===== src/rtl/dnn_pkg.sv =====
// ---------------------------------------------------------------------------
// dnn_pkg
// Shared types and constants for the DNN output-stage blocks.
//   fp16_t          : packed half-precision word {sign, exp[4:0], man[9:0]}
//   FP16_EXP_W      : exponent field width
//   FP16_MAN_W      : mantissa field width
//   FP16_ZERO       : positive zero bit pattern
//   argmax_state_t  : collection FSM states
// ---------------------------------------------------------------------------
package dnn_pkg;

    localparam int FP16_EXP_W = 5;
    localparam int FP16_MAN_W = 10;

    typedef logic [FP16_EXP_W+FP16_MAN_W:0] fp16_t;

    localparam fp16_t FP16_ZERO = 16'h0000;

    typedef enum logic [1:0] {
        ST_IDLE    = 2'd0,
        ST_COLLECT = 2'd1,
        ST_DONE    = 2'd2
    } argmax_state_t;

endpackage


===== src/rtl/act_argmax_fp16_gt.sv =====
// ---------------------------------------------------------------------------
// fp16_gt
// Combinational "a strictly greater than b" for fp16 bit patterns.
// Ports:
//   a, b : fp16 operands
//   gt   : 1 when a > b
// +0 and -0 compare equal. NaN and Inf are not special-cased; they order
// by sign and magnitude bits like any other pattern.
// ---------------------------------------------------------------------------
module fp16_gt
    import dnn_pkg::*;
(
    input  fp16_t a,
    input  fp16_t b,
    output logic  gt
);

    localparam int MAG_W = FP16_EXP_W + FP16_MAN_W;

    logic [MAG_W-1:0] mag_a;
    logic [MAG_W-1:0] mag_b;
    logic             neg_a;
    logic             neg_b;

    assign mag_a = a[MAG_W-1:0];
    assign mag_b = b[MAG_W-1:0];

    // A zero of either sign is folded onto +0 so both zeros compare equal.
    assign neg_a = a[MAG_W] & (mag_a != '0);
    assign neg_b = b[MAG_W] & (mag_b != '0);

    always_comb begin
        gt = 1'b0;
        if (neg_a != neg_b) begin
            gt = neg_b;
        end else if (!neg_a) begin
            gt = (mag_a > mag_b);
        end else begin
            // Both negative: the smaller magnitude is the larger value.
            gt = (mag_a < mag_b);
        end
    end

endmodule


===== src/rtl/act_argmax.sv =====
// ---------------------------------------------------------------------------
// act_argmax
// Collects N_CLASS fp16 activations, one per rising edge of in_valid, and
// reports the index and value of the largest one.
// Ports:
//   clk, reset        : clock, asynchronous active-high reset
//   start             : pulse, begins a new collection from IDLE or DONE
//   in_valid, in_data : sticky valid level and fp16 activation
//   busy, done        : collecting / result ready (level)
//   max_idx, max_val  : running argmax result
//   drop              : sticky, a valid edge arrived while not collecting
//   rd_addr, rd_data  : readback of stored activations
// Optional feature: define ACT_ARGMAX_READBACK_EN to build the readback
// buffer; otherwise rd_data is constant zero and rd_addr is ignored.
// ---------------------------------------------------------------------------
module act_argmax
    import dnn_pkg::*;
#(
    parameter int N_CLASS = 10,
    parameter int IDX_W   = $clog2(N_CLASS)
) (
    input  logic             clk,
    input  logic             reset,
    input  logic             start,
    input  logic             in_valid,
    input  logic [15:0]      in_data,
    output logic             busy,
    output logic             done,
    output logic [IDX_W-1:0] max_idx,
    output logic [15:0]      max_val,
    output logic             drop,
    input  logic [IDX_W-1:0] rd_addr,
    output logic [15:0]      rd_data
);

    localparam logic [IDX_W-1:0] LAST_IDX = IDX_W'(N_CLASS - 1);

    argmax_state_t    state;
    argmax_state_t    next_state;
    logic [IDX_W-1:0] count;
    logic             prev_valid;
    logic             accept;
    logic             in_gt_max;
    logic             collecting;

    assign accept     = in_valid & ~prev_valid;
    assign collecting = (state == ST_COLLECT);
    assign busy       = collecting;
    assign done       = (state == ST_DONE);

    fp16_gt u_gt (
        .a  (in_data),
        .b  (max_val),
        .gt (in_gt_max)
    );

    always_ff @(posedge clk or posedge reset) begin
        if (reset) begin
            state <= ST_IDLE;
        end else begin
            state <= next_state;
        end
    end

    always_comb begin
        next_state = state;
        case (state)
            ST_IDLE, ST_DONE: begin
                if (start) next_state = ST_COLLECT;
            end
            ST_COLLECT: begin
                if (accept && (count == LAST_IDX)) next_state = ST_DONE;
            end
            default: next_state = ST_IDLE;
        endcase
    end

    // The first accepted value seeds the maximum unconditionally, so a stale
    // result from the previous inference never competes with new data.
    always_ff @(posedge clk or posedge reset) begin
        if (reset) begin
            prev_valid <= 1'b0;
            count      <= '0;
            drop       <= 1'b0;
            max_idx    <= '0;
            max_val    <= FP16_ZERO;
        end else begin
            prev_valid <= in_valid;
            if (collecting) begin
                if (accept) begin
                    count <= count + 1'b1;
                    if ((count == '0) || in_gt_max) begin
                        max_val <= in_data;
                        max_idx <= count;
                    end
                end
            end else begin
                if (start) count <= '0;
                // An edge coinciding with start is still discarded and flagged.
                if (accept) begin
                    drop <= 1'b1;
                end else if (start) begin
                    drop <= 1'b0;
                end
            end
        end
    end

`ifdef ACT_ARGMAX_READBACK_EN
    logic [15:0] buf_mem [N_CLASS];

    always_ff @(posedge clk or posedge reset) begin
        if (reset) begin
            for (int i = 0; i < N_CLASS; i++) buf_mem[i] <= '0;
        end else if (collecting && accept) begin
            buf_mem[count] <= in_data;
        end
    end

    assign rd_data = (32'(rd_addr) < N_CLASS) ? buf_mem[rd_addr] : 16'h0000;
`else
    logic unused_rd_addr;
    assign unused_rd_addr = ^rd_addr;
    assign rd_data        = 16'h0000;
`endif

endmodule


===== config.mk =====
export PLATFORM = ihp-sg13g2
export DESIGN_NAME = act_argmax
export DESIGN_NICKNAME = d
export VERILOG_FILES = /design/src/rtl/dnn_pkg.sv /design/src/rtl/act_argmax_fp16_gt.sv /design/src/rtl/act_argmax.sv
export SDC_FILE = /design/constraint.sdc
export NUM_CORES = 1
export LEC_CHECK = 0
export BUFFER_PORTS_ARGS = -buffer_cell sg13g2_buf_2
export CAP_MARGIN = 25
export CORE_MARGIN = 24
export CORE_UTILIZATION = 37
export CTS_CLUSTER_SIZE = 6
export DETAILED_ROUTE_END_ITERATION = 12
export GPL_TIMING_DRIVEN = 0
export SYNTH_ARGS = -nofsm -noshare
export SYNTH_HDL_FRONTEND = slang
export SYNTH_SLANG_ARGS = --single-unit
export TNS_END_PERCENT = 1

===== constraint.sdc =====
create_clock -name clk -period 3.1 [get_ports clk]
set_input_delay 0.31 -clock clk [delete_from_list [all_inputs] [get_ports clk]]
set_output_delay 0.31 -clock clk [all_outputs]
set_load 0.1 [all_outputs]

== Yosys cells after proc, flatten, opt, wreduce, memory -nomap -nowiden ==
Index checks and enable logic that the tools add are counted.
W data, S select, Z words.

* Flip-flop bits (word level): 28
* Bits of input ports: 24
* Output and inout port bits: 39
* Word-level logic and storage cells: 44

* Add/sub/neg operators: 1
* Magnitude comparators: 2
* Eq/ne operators: 7
* Muxes and demuxes: 10
* Bitwise gates (word level): 5
* Reductions and logical operators: 13

{| class="wikitable"
|+ Operators with widths
! kind !! count
|-
| $reduce_bool A15 Y1 || 2
|-
| $gt A15 B15 Y1 || 1
|-
| $lt A15 B15 Y1 || 1
|-
| $mux W4 || 3
|-
| $reduce_and A2 Y1 || 3
|-
| $add A4 B1 Y4 const B || 1
|-
| $eq A4 B4 Y1 const B || 1
|-
| $logic_not A4 Y1 || 1
|-
| $mux W1 || 4
|-
| $mux W2 || 2
|-
| $ne A2 B1 Y1 const B || 2
|-
| $pmux W2 S2 || 1
|-
| $reduce_bool A2 Y1 || 2
|-
| $and A1 B1 Y1 || 3
|-
| $reduce_and A3 Y1 || 1
|-
| $eq A2 B1 Y1 const B || 1
|-
| $eq A2 B2 Y1 const B || 1
|-
| $logic_not A2 Y1 || 1
|-
| $ne A2 B2 Y1 const B || 1
|-
| $not A1 Y1 || 2
|-
| $reduce_or A2 Y1 || 1
|-
| $logic_and A1 B1 Y1 || 1
|-
| $logic_or A1 B1 Y1 || 1
|-
| $ne A1 B1 Y1 || 1
|}

== Logic depth before layout (Yosys ltp) ==
Gate-level depths: netlist of run 1.

* Depth after elaboration: 6
* Depth in mapped cells: 8
* Mapped depth without buffers: 7

== Modules after synthesis ==
A second synthesis of run 1 with hierarchy kept.

* Cells, all modules: 183
* Area total of the unflattened synthesis: 3000.9 sq um

{| class="wikitable"
|+ Modules (own cells, without submodules)
! module !! times used !! cells an instance !! area an instance (sq um) !! seq. area each (sq um)
|-
| act_argmax || 1 || 109 || 2262.5 || 1371.7
|-
| fp16_gt || 1 || 74 || 738.4 || 0.0
|}

== Least setup slack after synthesis of run 1 ==
Ideal clock, no wire load.

* Path type: register to register
* From: register max_val[11]
* To: register max_val[2]
* Setup time: 127 ps
* Arrival time: 1606 ps
* Required time: 2973 ps
* Path slack: 1368 ps
* Cell stages (with the launch flop): 9
* Buffers on the path: 1
* Period minus slack after synthesis: 1732 ps
* Cell sequence: dfrbpq_1 xor2_1 nor4_2 nand3_1 or4_2 o21ai_1 mux2_2 buf_8 mux2_1

* Cells in the longest elaborated chain, start to end: 6
* Elaborated cells between the ends (all ways): 9
* Classes of those cells: 2 x order compare; 1 x eq/ne; 2 x mux; 1 x bitwise; 3 x reduce/logical

{| class="wikitable"
|+ RTL lines
! element !! RTL line !! text
|-
| start: declaration || act_argmax.sv:30 || <nowiki>output logic [15:0] max_val,</nowiki>
|-
| start signal: assignment || act_argmax.sv:93 || <nowiki>max_val <= in_data;</nowiki>
|-
| branches (longest 3 deep; another with $gt A15 B15 Y1) || n/a ||
|-
| $mux W1 * || act_argmax_fp16_gt.sv:34 || <nowiki>if (neg_a != neg_b) begin</nowiki>
|-
| $logic_or A1 B1 Y1 * || act_argmax.sv:92 || <nowiki>if ((count == '0) || in_gt_max) begin</nowiki>
|-
| $reduce_and A3 Y1 (no line) * || n/a ||
|}

Mark *: on every way between the ends.
A chain may end at the register's enable or synchronous reset.

== Worst setup path in the final report of run 1 ==
* From: register max_val[11]
* To: register max_val[12]

The elaborated chain is that of the path after synthesis.

==> results_dict.tcl, run 1 <==
set metrics [dict create \
    outcome "finished, final reports clean" \
    die_w_um 138 \
    cp_max_fo 8 \
    yosysTopAreaCellShare_pct 45.8 \
    num_vias 1374 \
    insertion_delay_ps 200 \
    r2r_setup_slack_ps 1330 \
    end_kind "register" \
    grt_setup_unrepaired "false" \
    final.period_utilization_pct 57.2 \
    crit_chain "xor2_1 > nor4_2 > nand3_1 > or4_2 > o21ai_1 > mux2_2 > buf_8 > buf_1 > mux2_1" \
    htreeDepth 2 \
    cp_slowest_cell "dfrbpq_1" \
    taps 0 \
    r2r_cells 9 \
    ant_nets 0 \
    ir_drop_mv 4.73 \
    hp-start "in_valid" \
    fillCellCount 488 \
    synth_commonest_cells "28 x dfrbpq_1, 21 x mux2_1, 16 x buf_1, 13 x nand2b_1, 13 x nor2b_1" \
    antenna_cells 0 \
    power.density_mw_per_mm2 545 \
    power.leakage_uw 0.275 \
    setup_violations 0 \
    max_freq_ghz 0.563 \
    drt_iter0_markers 77 \
    layout_setup_ws_ps 1330 \
    avgSynthCellArea_um2 17.0 \
    place_hpwl_um 5220 \
    grt_pass1_wl_um 9820 \
    clkPwrFrac_pct 6.9 \
    cp.required_ps 3180 \
    finalHoldViolations 0 \
    dp.cells 240 \
    synth_cell_types 27 \
    track_usage_pct 4.65 \
    sw_frac_of_total_pct 45.1 \
    dr.pass1.iters 4 \
    synthCells 176 \
    cts_setup_buffers 0 \
    fin_nets 271 \
    route.detailed.drc 0 \
    cts-root-buf "buf_4" \
    worstPathBufferInverterCount 2 \
    ios 63 \
    antenna_found_initial 0 \
    grt_pass1_vias 1467 \
    die_area_mm2 0.0190 \
    path_delay_family "simple AND/OR/NAND/NOR gates" \
    cts_sinks 28 \
    max_stage_delay_ps 230 \
    grt_max_degree 9 \
    fanout_violations 0 \
    via_per_inst 5.61 \
    yosys.area.top_type "dfrbpq_1" \
    worstReg2RegEnd "max_val[12]$_DFFE_PP0P_" \
    critPathArrivalTime_ps 1860 \
    port_buffers 42 \
    fin_skew_ps 9.33 \
    cts_buffers 5 \
    clockBufferDepth 2 \
    fin_crit_ps 1770 \
    synth_area_leaders "dfrbpq_1 46%, mux2_1 13%, nand2b_1 3.9%" \
    yosys_register_bits 28 \
    layoutNonFillerInstCount 245 \
    cts_tree "built" \
    start_kind "register" \
    place_area_mm2 0.00353 \
    drive_gt1_share_pct 21.2 \
    overflow 0 \
    synth_warnings 1 \
    p_int_uw 1080 \
    core_area_mm2 0.00780 \
    p_sw_uw 887 \
    gp_congestion 0.528 \
    whs_endpoint "prev_valid$_DFF_PP0_" \
    synth_most_common_cell "dfrbpq_1" \
    max-cap-violations 0 \
    hold_depth 1 \
    rows 23 \
    netlist_area_mm2 0.00299 \
    routed_wl_um 6310 \
    initial_utilization_pct 38.3 \
    hold_class "primary input to register" \
    drv_slew 0 \
    wl_per_cell_um 25.7 \
    p_comb_share_pct 50.9 \
    ys_seq_area_share_pct 45.8 \
    ctsHoldBuffers 0 \
    fin_setup_tns_ps 0 \
    r2r-start "max_val[11]$_DFFE_PP0P_" \
    cts_resized 0 \
    clk_pin_slew_worst_paths_ps 50 \
    maxSlewHeadroom_pct 90.5 \
    stdcell_area_mm2 0.00361 \
    worst_pin_slew_ps 239 \
    critical_path_class "register to register" \
    ys.flop_type "dfrbpq_1" \
    post-place-ws_ps 1170 \
    die_height_um 138 \
    power_frac_seq_pct 42.2 \
    area_delta_synth_final_pct 20.5 \
]
## registers in the layout (all words and copies together), names as in the netlist
| register | count |
|---|---|
| drop | 1 |
| max_val | 16 |
| state | 2 |
| count | 4 |
| prev_valid | 1 |
| max_idx | 4 |
## metrics by stage
step | utilization (%) | hold slack (ps) | power [µW]
final | 46.2 | 201 | 1960
after global routing | 46.2 | 186 | 2060
after CTS | 46.2 | 195 | 1980
after detailed placement | 45.3 | 296 | 1840
after global placement | 44.6 | 299 | 1830
after floorplan | - | 313 | 1640
## cell type report
cell class	count	area (µm²)	share of cell area [%]
timing repair buffer	49	432	12.0
sequential	28	1370	38.0
buffer	18	163	4.53
clock buffer	5	72.6	2.01
inverter	9	49.0	1.36
tie	16	116	3.22
multi-input combinational	120	1400	38.9
## logic make-up (layout without fill, tap and decap cells)
logic type | count (synthesis) | count (layout) | synth area share (%)
simple gates | 68 | 68 | 21.5
flops | 28 | 28 | 45.8
buf+inv | 27 | 81 | 7.10
mux | 22 | 22 | 13.4
compound gates | 20 | 20 | 7.09
xor+xnor | 10 | 10 | 4.85
other cells | 1 | 16 | 0.243
## cells in the final DEF (no fill, tap or decap), types with 2 or more instances in the layout
cell type	synthesis	layout
mux2_1	21	21
nor2_1	8	8
tielo	1	16
a21oi_1	5	5
o21ai_1	8	8
buf_2	0	42
nor2b_1	13	13
nand2_1	6	6
buf_1	16	23
dfrbpq_1	28	28
a221oi_1	4	4
nand3_1	8	8
and2_1	2	2
a21o_1	2	2
buf_4	0	5
xnor2_1	4	4
nand2b_1	13	13
inv_1	9	9
xor2_1	6	6
nor3_1	3	3
nand4_1	4	4
buf_8	2	2
nor4_1	7	7
## power by group through the flow
| stage | Clock (µW) | Sequential [µW] | Combinational [µW] |
|---|---|---|---|
| floorplan | 0 | 1260 | 387 |
| global placement | 0 | 835 | 996 |
| detailed placement | 0 | 840 | 1000 |
| CTS | 141 | 832 | 1010 |
| global route | 153 | 852 | 1050 |
| finish | 135 | 829 | 1000 |
## per-layer routing
| metal | up-vias | global-route usage, % | routed length, µm |
|---|---|---|---|
| Metal5 | - | 0 | 0 |
| Metal4 | 0 | 0 | 86 |
| Metal3 | 21 | 7.16 | 2850 |
| Metal2 | 605 | 12.0 | 3370 |
| Metal1 | 748 | - | - |
## how the worst max path moves through the flow
stage	end	start	slack (ps)	cells past startpoint
2_1_floorplan	max_val[2]$_DFFE_PP0P_	max_val[11]$_DFFE_PP0P_	1370	8
3_3_place_gp	max_val[13]$_DFFE_PP0P_	in_data[11]	1430	9
3_5_place_dp	max_val[11]$_DFFE_PP0P_	in_data[13]	1170	10
4_1_cts	max_val[13]$_DFFE_PP0P_	max_val[11]$_DFFE_PP0P_	1300	9
5_1_grt	max_val[12]$_DFFE_PP0P_	max_val[11]$_DFFE_PP0P_	1150	9
6_report	max_val[12]$_DFFE_PP0P_	max_val[11]$_DFFE_PP0P_	1330	9
Power figures use the tool's default switching activity.
==> inputs of run 2 (changes only) <==
Clock period 3.1 ns to 1.5 ns, I/O delays scaled along.
==> results_dict.tcl, run 2 (synthesis results as in run 1) <==
set metrics [dict create \
    outcome "finished, violations left" \
    violations "setup timing" \
    power.leakage_uw 0.271 \
    stdcell_area_mm2 0.00378 \
    place_hpwl_um 5260 \
    grt_setup_unrepaired "true" \
    start_kind "register" \
    hp-start "in_valid" \
    area_delta_synth_final_pct 26.3 \
    clockBufferDepth 2 \
    wl_per_cell_um 25.0 \
    die_area_mm2 0.0190 \
    gp_congestion 0.522 \
    mostFrequentLayoutCells "42 x buf_2, 29 x buf_1, 21 x mux2_1" \
    place_area_mm2 0.00355 \
    dp.cells 239 \
    overflow 0 \
    grt_max_degree 9 \
    layout_setup_ws_ps -46.6 \
    cp.required_ps 1580 \
    rows 23 \
    route.detailed.drc 0 \
    ant_nets 0 \
    cts-root-buf "buf_4" \
    setup_violations 16 \
    power_uw 4240 \
    die_height_um 138 \
    hold_class "primary input to register" \
    port_buffers 42 \
    cts_buffers 5 \
    insertion_delay_ps 200 \
    fanout_violations 0 \
    finalHoldViolations 0 \
    power.density_mw_per_mm2 1120 \
    critPathArrivalTime_ps 1630 \
    end_kind "register" \
    antenna_cells 0 \
    layout_commonest_cell "buf_2" \
    die_w_um 138 \
    fin_skew_ps 3.56 \
    ios 63 \
    critical_path_class "register to register" \
    post-place-ws_ps -261 \
    worst_pin_slew_ps 233 \
    cts_sinks 28 \
    reg_top3 "max_val: 16 flops, count: 4 flops, max_idx: 4 flops" \
    drive_gt1_share_pct 27.7 \
    final.period_utilization_pct 103 \
    antenna_found_initial 0 \
    clk_pin_slew_worst_paths_ps 50 \
    initial_utilization_pct 38.3 \
    dr.pass1.iters 4 \
    fin_nets 276 \
    fin_crit_ps 1550 \
    r2r-start "max_val[14]$_DFFE_PP0P_" \
    cp-startpoint "max_val[14]$_DFFE_PP0P_" \
    drt_iter0_markers 63 \
    top_register "max_val" \
    maxSlewHeadroom_pct 90.7 \
    drv_slew 0 \
    layoutNonFillerInstCount 253 \
    max-cap-violations 0 \
    largest_register_ffs 16 \
    num_vias 1338 \
    cp_max_fo 8 \
    fillCellCount 471 \
    grt_pass1_vias 1438 \
    routed_wl_um 6330 \
    grt_pass1_wl_um 9850 \
    core_area_mm2 0.00780 \
    max_freq_ghz 0.647 \
    via_per_inst 5.29 \
    ir_drop_mv 6.67 \
    cts_tree "built" \
    htreeDepth 2 \
    taps 0 \
    track_usage_pct 4.63 \
]
[run 2: cell count changes in the layout (fill, tap and decap cells not counted), sizes merged]
cell | previous run | this run
buf | 72 | 80
[run 2: final timing paths]
kind                                                to  slack (ps)  depth (start not counted)
worst min-delay path              prev_valid$_DFF_PP0_          50                          1
max in group asynchronous         count[2]$_DFFE_PP0P_         770                          4
worst min register to register        drop$_DFFE_PP0P_         310                          2
min in group asynchronous       max_val[4]$_DFFE_PP0P_         390                          3
worst max-delay path            max_val[6]$_DFFE_PP0P_         -50                          9
worst max register to register  max_val[6]$_DFFE_PP0P_         -50                          9
[run 2: metrics by stage]
| stage | TNS, ps | hold WS, ps | utilization (%) |
|---|---|---|---|
| floorplan | -556 | 182 | - |
| global placement | -12.7 | 248 | 45.0 |
| detailed placement | -3910 | 253 | 45.5 |
| CTS | -394 | 40.0 | 48.3 |
| global route | -1770 | 25.7 | 48.4 |
| finish | -518 | 46.3 | 48.4 |
[run 2: routing by layer]
| layer | GRT usage [%] | wire length [µm] |
|---|---|---|
| Metal2 | 11.7 | 3410 |
| Metal3 | 7.32 | 2840 |
| Metal4 | 0 | 81 |
| Metal5 | 0 | 0 |
[run 2: critical path, cell delays in order, from the launching register on]
cell	delay [ps]
dfrbpq_2	210
xor2_1	110
nor4_2	180
nand3_1	150
or4_2	230
o21ai_1	90
mux2_2	150
buf_8	90
buf_16	70
mux2_1	160
[run 2: repair_timing]
item,CTS,global route
pin swaps,2,1
setup buffers,6,0
hold buffers,0,0
setup endpoints to repair,16,20
resized for setup,8,1
[run 2: cell type report]
cell class,instances,area [µm²],area share (%)
tie cells,16,116,3.07
plain buffers,18,163,4.32
multi-input cells,120,1410,37.4
clock buffers,8,94.3,2.50
inverters,9,49.0,1.30
flip-flops and latches,28,1400,37.0
repair buffers,54,544,14.4
[run 2: power breakdown]
| group | internal, µW | total (µW) | switching (µW) |
|---|---|---|---|
| clock | 146 | 304 | 158 |
| sequential | 1510 | 1740 | 236 |
| combinational | 724 | 2190 | 1470 |
| total | 2370 | 4240 | 1860 |
==> inputs of run 3 (changes only) <==
Settings changed: BUFFER_PORTS_ARGS -buffer_cell sg13g2_buf_2 to default, DONT_BUFFER_PORTS from default to 1.
==> results_dict.tcl, run 3 (synthesis results as in run 1) <==
set metrics [dict create \
    grt_max_degree 9 \
    port_buffers 0 \
    postLayoutCoreUtil_pct 43.1 \
    rows 23 \
    cp.required_ps 1580 \
    grt_util_metal3_pct 7.65 \
    cp-startpoint "max_val[14]$_DFFE_PP0P_" \
    p_int_uw 2210 \
    fanout_violations 0 \
    layout_setup_ws_ps -225 \
    max_freq_ghz 0.580 \
    fin_nets 230 \
    clockBufferDepth 2 \
    fin_setup_tns_ps -4130 \
    die_w_um 138 \
    fin_crit_ps 1730 \
    dr.pass1.iters 4 \
    die_area_mm2 0.0190 \
    crit_chain "or4_1 > nor4_1 > nand4_1 > a21o_1 > o21ai_1 > mux2_2 > buf_8 > buf_16 > mux2_1" \
    cp_max_fo 8 \
    use_metal2_pct 11.8 \
    start_kind "register" \
    cts_buffers 5 \
    via_per_inst 6.02 \
    endpoint "max_val[11]$_DFFE_PP0P_" \
    ant_nets 0 \
    cts_setup_buffers 0 \
    routed_wl_um 6290 \
    max_stage_delay_ps 330 \
    end_kind "register" \
    r2r-start "max_val[14]$_DFFE_PP0P_" \
    overflow 0 \
    max-cap-violations 0 \
    power_frac_seq_pct 68.1 \
    wl_per_cell_um 30.4 \
    cp_slowest_cell "dfrbpq_2" \
    ios 63 \
    fillCellCount 484 \
    grt_pass1_vias 1340 \
    reg_top3 "max_val: 16 flops, count: 4 flops, max_idx: 4 flops" \
    initial_utilization_pct 38.3 \
    critical_path_class "register to register" \
    cts_tree "built" \
    fin_skew_ps 6.50 \
    grt_setup_unrepaired "true" \
    finalHoldViolations 0 \
    r2r_setup_slack_ps -230 \
    htreeDepth 2 \
    power_uw 4010 \
    maxSlewHeadroom_pct 65.2 \
    setup_violations 20 \
    track_usage_pct 4.73 \
    worstReg2RegEnd "max_val[11]$_DFFE_PP0P_" \
    p_comb_share_pct 24.3 \
    violations "setup timing" \
    layout_commonest_cell "buf_1" \
    mostFrequentLayoutCells "24 x buf_1, 21 x mux2_1, 16 x tielo" \
    route.detailed.drc 0 \
    r2r_cells 9 \
    final.period_utilization_pct 115 \
    post-place-ws_ps -440 \
    die_height_um 138 \
    outcome "finished, violations left" \
    drv_slew 0 \
    antenna_found_initial 0 \
    drt_iter0_markers 74 \
    critPathArrivalTime_ps 1810 \
    area_delta_synth_final_pct 12.5 \
    grt_pass1_wl_um 9730 \
    place_hpwl_um 5130 \
    num_vias 1247 \
    clk_pin_slew_worst_paths_ps 50 \
    sw_frac_of_total_pct 45.0 \
    taps 0 \
    p_sw_uw 1800 \
    worst_pin_slew_ps 874 \
    gp_congestion 0.516 \
    core_area_mm2 0.00780 \
    antenna_cells 0 \
    top_register "max_val" \
    largest_register_ffs 16 \
    hold_class "primary input to register" \
    power.density_mw_per_mm2 1190 \
    drive_gt1_share_pct 13.0 \
    ir_drop_mv 5.39 \
    clkPwrFrac_pct 7.6 \
    power.leakage_uw 0.290 \
    cts-root-buf "buf_4" \
    metal4_usage_pct 0 \
    cts_sinks 28 \
    top_usage_layer "Metal2" \
    insertion_delay_ps 200 \
]
==> run 3: metrics by stage <==
step | std cells | instance area [µm²] | hold slack (ps)
after global placement | 191 | 3130 | 183
after global routing | 207 | 3370 | 45.9
after CTS | 207 | 3370 | 42.0
after detailed placement | 198 | 3180 | 183
after floorplan | 191 | 3130 | 182
final | 207 | 3370 | 52.0
==> run 3: worst min path at each step <==
| stage | startpoint | to | slack [ps] | depth (start not counted) |
|---|---|---|---|---|
| 5_1_grt | start | state[0]$_DFFE_PP0P_ | 50 | 2 |
| 3_3_place_gp | in_valid | prev_valid$_DFF_PP0_ | 180 | 0 |
| 3_5_place_dp | in_valid | prev_valid$_DFF_PP0_ | 180 | 0 |
| 4_1_cts | start | state[0]$_DFFE_PP0P_ | 40 | 2 |
| 6_report | start | state[0]$_DFFE_PP0P_ | 50 | 2 |
| 2_1_floorplan | in_valid | prev_valid$_DFF_PP0_ | 180 | 0 |
==> run 3: final cells by class <==
class                           count  area, µm²  area share (%)
Clock buffer                        8       94.3            2.80
Inverter                            9       49.0            1.46
Tie cell                           16        116            3.45
Timing Repair Buffer                8        143            4.26
Multi-Input combinational cell    120       1400            41.6
Buffer                             18        163            4.85
Sequential cell                    28       1400            41.6
==> run 3: power by group through the flow <==
| stage | Combinational, µW | Sequential, µW | Clock [µW] |
|---|---|---|---|
| after CTS | 973 | 2750 | 316 |
| after global routing | 1070 | 2790 | 342 |
| final | 976 | 2730 | 304 |
| after global placement | 867 | 2760 | 0 |
| after floorplan | 790 | 2640 | 0 |
| after detailed placement | 888 | 2770 | 0 |
==> run 3: timing repair <==
| action | in CTS | in global routing |
|---|---|---|
| gates cloned | 0 | 0 |
| hold buffers | 1 | 0 |
| hold endpoints to repair | 1 | 0 |
| resized for setup | 8 | 0 |
| pin swaps | 3 | 0 |
| setup endpoints to repair | 20 | 20 |
==> run 3: critical path: cells and delay by family (launching register included) <==
family	cells	cell delay (ps)
AND/OR/NAND/NOR	3	560
flip-flops	1	330
multiplexers	2	300
buffers and inverters	2	160
AO/OA/AOI/OAI	2	250
==> run 3: per-layer routing <==
layer   wire [µm]  vias to the layer above
Metal5          0                        -
Metal4         90                        0
Metal3       2910                       13
Metal2       3290                      563
Metal1          -                      671
